[src/rtl/cpu_sequencer.sv]
// Fetch/execute sequencer for a 4-bit-address toy CPU: IDLE/FETCH/EXEC/HALT control, pc, ir and carry flag.
// Optional single-step support is enabled by defining CPU_SEQ_SINGLE_STEP_EN.
module cpu_sequencer #(
  parameter logic [3:0] RESET_PC = 4'h0
) (
  input  logic       clk_cpu,
  input  logic       reset_n,
  input  logic       run,
  input  logic       step_req,
  input  logic [7:0] inst,
  input  logic       alu_carry,
  output logic [3:0] pc,
  output logic [7:0] ir,
  output logic       reg_a_load,
  output logic       reg_b_load,
  output logic       out_load,
  output logic       carry_flag,
  output logic       halted,
  output logic       step_ack,
  output logic [1:0] state
);

  localparam int unsigned PcW   = 4;
  localparam int unsigned InstW = 8;

  typedef enum logic [1:0] {
    ST_IDLE  = 2'd0,
    ST_FETCH = 2'd1,
    ST_EXEC  = 2'd2,
    ST_HALT  = 2'd3
  } state_e;

  localparam logic [3:0] OP_ADD_A  = 4'b0000;
  localparam logic [3:0] OP_MOV_AB = 4'b0001;
  localparam logic [3:0] OP_MOV_AI = 4'b0011;
  localparam logic [3:0] OP_MOV_BA = 4'b0100;
  localparam logic [3:0] OP_ADD_B  = 4'b0101;
  localparam logic [3:0] OP_MOV_BI = 4'b0111;
  localparam logic [3:0] OP_OUT    = 4'b1011;
  localparam logic [3:0] OP_JNC    = 4'b1110;
  localparam logic [3:0] OP_JMP    = 4'b1111;

  state_e           state_q, state_d;
  logic [PcW-1:0]   pc_q, pc_d;
  logic [InstW-1:0] ir_q, ir_d;
  logic             carry_q, carry_d;
  logic             step_ack_q, step_ack_d;
  logic             stepped_q, stepped_d;
  logic             step_go;

  logic [3:0]     opcode;
  logic [PcW-1:0] imm;

  assign opcode = ir_q[7:4];
  assign imm    = ir_q[3:0];

`ifdef CPU_SEQ_SINGLE_STEP_EN
  assign step_go  = step_req;
  assign step_ack = step_ack_q;
`else
  logic unused_step;
  assign step_go     = 1'b0;
  assign step_ack    = 1'b0;
  assign unused_step = step_req ^ step_ack_q;
`endif

  // Next-state, pc, ir and flag computation
  always_comb begin
    state_d    = state_q;
    pc_d       = pc_q;
    ir_d       = ir_q;
    carry_d    = carry_q;
    step_ack_d = 1'b0;
    stepped_d  = stepped_q;
    unique case (state_q)
      ST_IDLE: begin
        // run has priority; a simultaneous step is dropped
        if (run) begin
          state_d   = ST_FETCH;
          stepped_d = 1'b0;
        end else if (step_go) begin
          state_d   = ST_FETCH;
          stepped_d = 1'b1;
        end
      end
      ST_FETCH: begin
        ir_d    = inst;
        state_d = ST_EXEC;
      end
      ST_EXEC: begin
        carry_d = ((opcode == OP_ADD_A) || (opcode == OP_ADD_B)) ? alu_carry : 1'b0;
        if (opcode == OP_JMP) begin
          pc_d = imm;
        end else if ((opcode == OP_JNC) && !carry_q) begin
          pc_d = imm;
        end else begin
          pc_d = pc_q + PcW'(1);
        end
        // A jump to its own address is the halt idiom
        if ((opcode == OP_JMP) && (imm == pc_q)) begin
          state_d = ST_HALT;
        end else if (stepped_q) begin
          state_d    = ST_IDLE;
          step_ack_d = 1'b1;
        end else if (run) begin
          state_d = ST_FETCH;
        end else begin
          state_d = ST_IDLE;
        end
      end
      ST_HALT: state_d = ST_HALT;
      default: state_d = ST_IDLE;
    endcase
  end

  always_ff @(posedge clk_cpu or negedge reset_n) begin
    if (!reset_n) begin
      state_q    <= ST_IDLE;
      pc_q       <= RESET_PC;
      ir_q       <= 8'h00;
      carry_q    <= 1'b0;
      step_ack_q <= 1'b0;
      stepped_q  <= 1'b0;
    end else begin
      state_q    <= state_d;
      pc_q       <= pc_d;
      ir_q       <= ir_d;
      carry_q    <= carry_d;
      step_ack_q <= step_ack_d;
      stepped_q  <= stepped_d;
    end
  end

  // Datapath load strobes, decoded from ir only while executing
  always_comb begin
    reg_a_load = 1'b0;
    reg_b_load = 1'b0;
    out_load   = 1'b0;
    if (state_q == ST_EXEC) begin
      unique case (opcode)
        OP_ADD_A, OP_MOV_AB, OP_MOV_AI: reg_a_load = 1'b1;
        OP_MOV_BA, OP_ADD_B, OP_MOV_BI: reg_b_load = 1'b1;
        OP_OUT:                         out_load   = 1'b1;
        default: ;
      endcase
    end
  end

  assign pc         = pc_q;
  assign ir         = ir_q;
  assign carry_flag = carry_q;
  assign halted     = (state_q == ST_HALT);
  assign state      = 2'(state_q);

endmodule

[config.mk]
export PLATFORM = ihp-sg13g2
export DESIGN_NAME = cpu_sequencer
export DESIGN_NICKNAME = d
export VERILOG_FILES = /design/src/rtl/cpu_sequencer.sv
export SDC_FILE = /design/constraint.sdc
export NUM_CORES = 1
export LEC_CHECK = 0
export ABC_AREA = 1
export BUFFER_PORTS_ARGS = -buffer_cell sg13g2_buf_4
export CORE_UTILIZATION = 30
export DETAILED_ROUTE_END_ITERATION = 6
export GPL_TIMING_DRIVEN = 1
export PLACE_DENSITY = 0.55
export SLEW_MARGIN = 10
export SYNTH_ARGS = -nofsm -noshare
export SYNTH_HDL_FRONTEND = slang
export SYNTH_SLANG_ARGS = --single-unit
[constraint.sdc]
create_clock -name clk_cpu -period 1.1 [get_ports clk_cpu]
set_input_delay 0.275 -clock clk_cpu [delete_from_list [all_inputs] [get_ports clk_cpu]]
set_output_delay 0.275 -clock clk_cpu [all_outputs]
set_load 0.05 [all_outputs]
==> impl_metrics.json <==
{
  "place.gp.congestion": 0.5068,
  "min-delay-start": "inst[2]",
  "crit_start": "state[1]",
  "use_metal3": 0.07649,
  "insertion_delay_ps": 180,
  "worst_slack_ps": -69.23,
  "ant_nets": 0,
  "dieArea_sq_um": 11250,
  "synthToLayoutAreaGrowth_pct": 45.03,
  "cts_buffers": 5,
  "combPwrFrac": 0.516,
  "grt_usage": 0.04765,
  "stdcell_area_sq_um": 2197,
  "synth_seq_cells": 15,
  "grt_pass1_vias": 858,
  "tightest_slew_ps": 146.8,
  "ys_top_cells_by_area": "dfrbpq_1 (49%), nand2_1 (12%), mux2_1 (6.0%)",
  "maxSlewViolCount": 0,
  "fin_skew_ps": 4.598,
  "drtIter0Drc": 34,
  "power.internal_w": 0.002004,
  "syn_inst": 104,
  "fp.dieH_um": 106.1,
  "grt-busiest-layer": "Metal2",
  "min_path_type": "in -> reg",
  "setup_viol": 3,
  "violations": "negative setup slack",
  "via_per_inst": 5.283,
  "insertedDiodeCount": 0,
  "worst_ir_drop_vdd_mv": 8.922,
  "p_clk_frac": 0.093,
  "power_leakage_nw": 178.0,
  "grt_max_degree": 9,
  "fillers": 295,
  "cts_sinks": 15,
  "syn_area_sq_um": 1515,
  "grt_use_metal2": 0.1192,
  "cts_buffer_depth": 2,
  "htreeDepth": 2,
  "area.sequential_sq_um": 742.1,
  "slowest_stage": "dfrbpq_2",
  "r2r_start": "state[1]",
  "cpMostUsedCell": "inv_4",
  "grt_pass1_wl_um": 5544,
  "crit_type": "reg -> out",
  "fanout_violations": 0,
  "clkTransAtPathRegs_ps": 40,
  "critical_path.max_fanout": 2,
  "root_buffer": "buf_4",
  "synth.most_common_cell": "nand2_1",
  "worst_setup_path_end_kind": "primary output",
  "ys_seq_area_frac": 0.4850,
  "fin_nets": 165,
  "hpwl_um": 2545,
  "grt.metal4_usage": 0,
  "drc": 0,
  "synth_fp_nets": 117,
  "startpoint_type": "flop",
  "tritoncts": "done",
  "critPathRequiredTime_ps": 820,
  "timing.max_cap.violations": 0,
  "start_util": 0.3156,
  "multi_input_area_sq_um": 711.2,
  "die_w_um": 106.1,
  "ys_types": 20,
  "yosys_warnings": 1,
  "arrival_ps": 890,
  "dpl_cell_area_sq_um": 2003,
  "max_freq_mhz": 855.3,
  "outcome": "complete, but fails checks",
  "drt_first_pass_iters": 4,
  "row_count": 18,
  "period_needed_ps": 1169,
  "post-synth-top-area-fraction": 0.4850,
  "final_layout_size_suffix_gt1_frac": 0.3487,
  "preCtsSetupSlack_ps": 69.95,
  "coreArea_sq_um": 4801,
  "grt-ovfl-total": 0,
  "fin_util": 0.4577,
  "pwr-share-seq": 0.391,
  "sw_frac_of_total": 0.3984,
  "n_tap_cell": 0,
  "vias": 803,
  "finalHoldViolations": 0,
  "synth_area_leader_cell": "dfrbpq_1",
  "power_w": 0.003332,
  "synthTopCellsByCount": "nand2_1 (26), dfrbpq_1 (15), inv_1 (9), nand3_1 (9), nor2_1 (8)",
  "rsz0062_at_grt": "yes",
  "synth_area_per_cell_sq_um": 14.57,
  "synthFlopType": "dfrbpq_1",
  "crit_chain": "inv_4 -> nor2_2 -> inv_4 -> a21o_1 -> nor3_2 -> buf_8",
  "pin_count": 33,
  "tns_ps": -163.9,
  "finalCritPeriodShare": 1.063,
  "routedWlPerCell_um": 21.98,
  "worst_slew_margin_rel": 0.9415,
  "max_stage_delay_ps": 200,
  "switchingPower_w": 0.001328,
  "wirelength_um": 3341,
  "antenna_found_initial": 0,
  "power_density_nw_per_um2": 1517,
  "port_buffers": 30
}
## flip-flops by register name, summed over array words and instances, names as in the netlist
name / count
ir: 8
pc: 4
state: 2
carry_flag: 1
## what timing repair did
action / CTS / global route
pin swaps: 2 / 3
setup buffers: 9 / 1
resized for setup: 4 / 5
setup endpoints to repair: 3 / 8
hold buffers: 0 / 0
## critical path: cells and delay by family (launching register included)
kind,cells,cell delay (ps)
compound gates,1,130
buf+inv,3,190
flops,1,200
simple gates,2,200
## through the flow
stage                     hold WS (ps)  std cells
after floorplan                  372.0        104
after global placement           315.2        137
after detailed placement         311.9        137
after CTS                        260.3        153
after global routing             253.7        152
final                            264.5        152
## layer usage
metal | routed length, um | part of all wire
Metal5 | 0 | 0
Metal4 | 5 | 0.0015
Metal3 | 1575 | 0.47
Metal2 | 1760 | 0.53
## power groups by stage
stage	clock network, W	logic (W)	registers [W]
2_1_floorplan	0	0.000639	0.00171
3_3_place_gp	0	0.00157	0.00132
3_5_place_dp	0	0.00159	0.00132
4_1_cts	0.000320	0.00169	0.00131
5_1_grt	0.000347	0.00186	0.00134
6_report	0.000311	0.00172	0.00130
## cell families (layout without fill, tap and decap cells)
logic type | after synthesis | in the layout | share of synthesized area
AOI/OAI and AO/OA | 8 | 8 | 0.05030
xor gates and xnor gates | 2 | 2 | 0.01916
buffers and inverters | 13 | 61 | 0.05749
DFF | 15 | 15 | 0.4850
muxes | 5 | 5 | 0.05988
other | 1 | 1 | 0.004790
and+or+nand+nor | 60 | 60 | 0.3234
## path summary, 6_finish.rpt
kind	end	slack, ps	cells after the start
setup / recovery	reg_b_load	-70	6
hold reg to reg	carry_flag	320	2
hold / removal	ir[2]	260	3
max in group asynchronous	ir[4]	580	2
min in group asynchronous	state[0]	310	1
setup reg to reg	pc[3]	70	11
## area by class of cell
| class | instances | area share |
|---|---|---|
| flip-flops and latches | 15 | 0.3377 |
| clock inverters | 1 | 0.002477 |
| inverters | 11 | 0.03220 |
| repair buffers | 43 | 0.2642 |
| tie cells | 1 | 0.003303 |
| clock buffers | 6 | 0.03633 |
| multi-input cells | 75 | 0.3237 |
## placed cells by master, fill, tap and decap left out, types with 5 or more instances in the layout
| cell | instances |
|---|---|
| nand2_1 | 26 |
| inv_1 | 10 |
| nand3_1 | 9 |
| buf_1 | 9 |
| buf_4 | 32 |
| dfrbpq_1 | 11 |
| mux2_1 | 5 |
| nor2_1 | 8 |
Power figures use the tool's default switching activity.
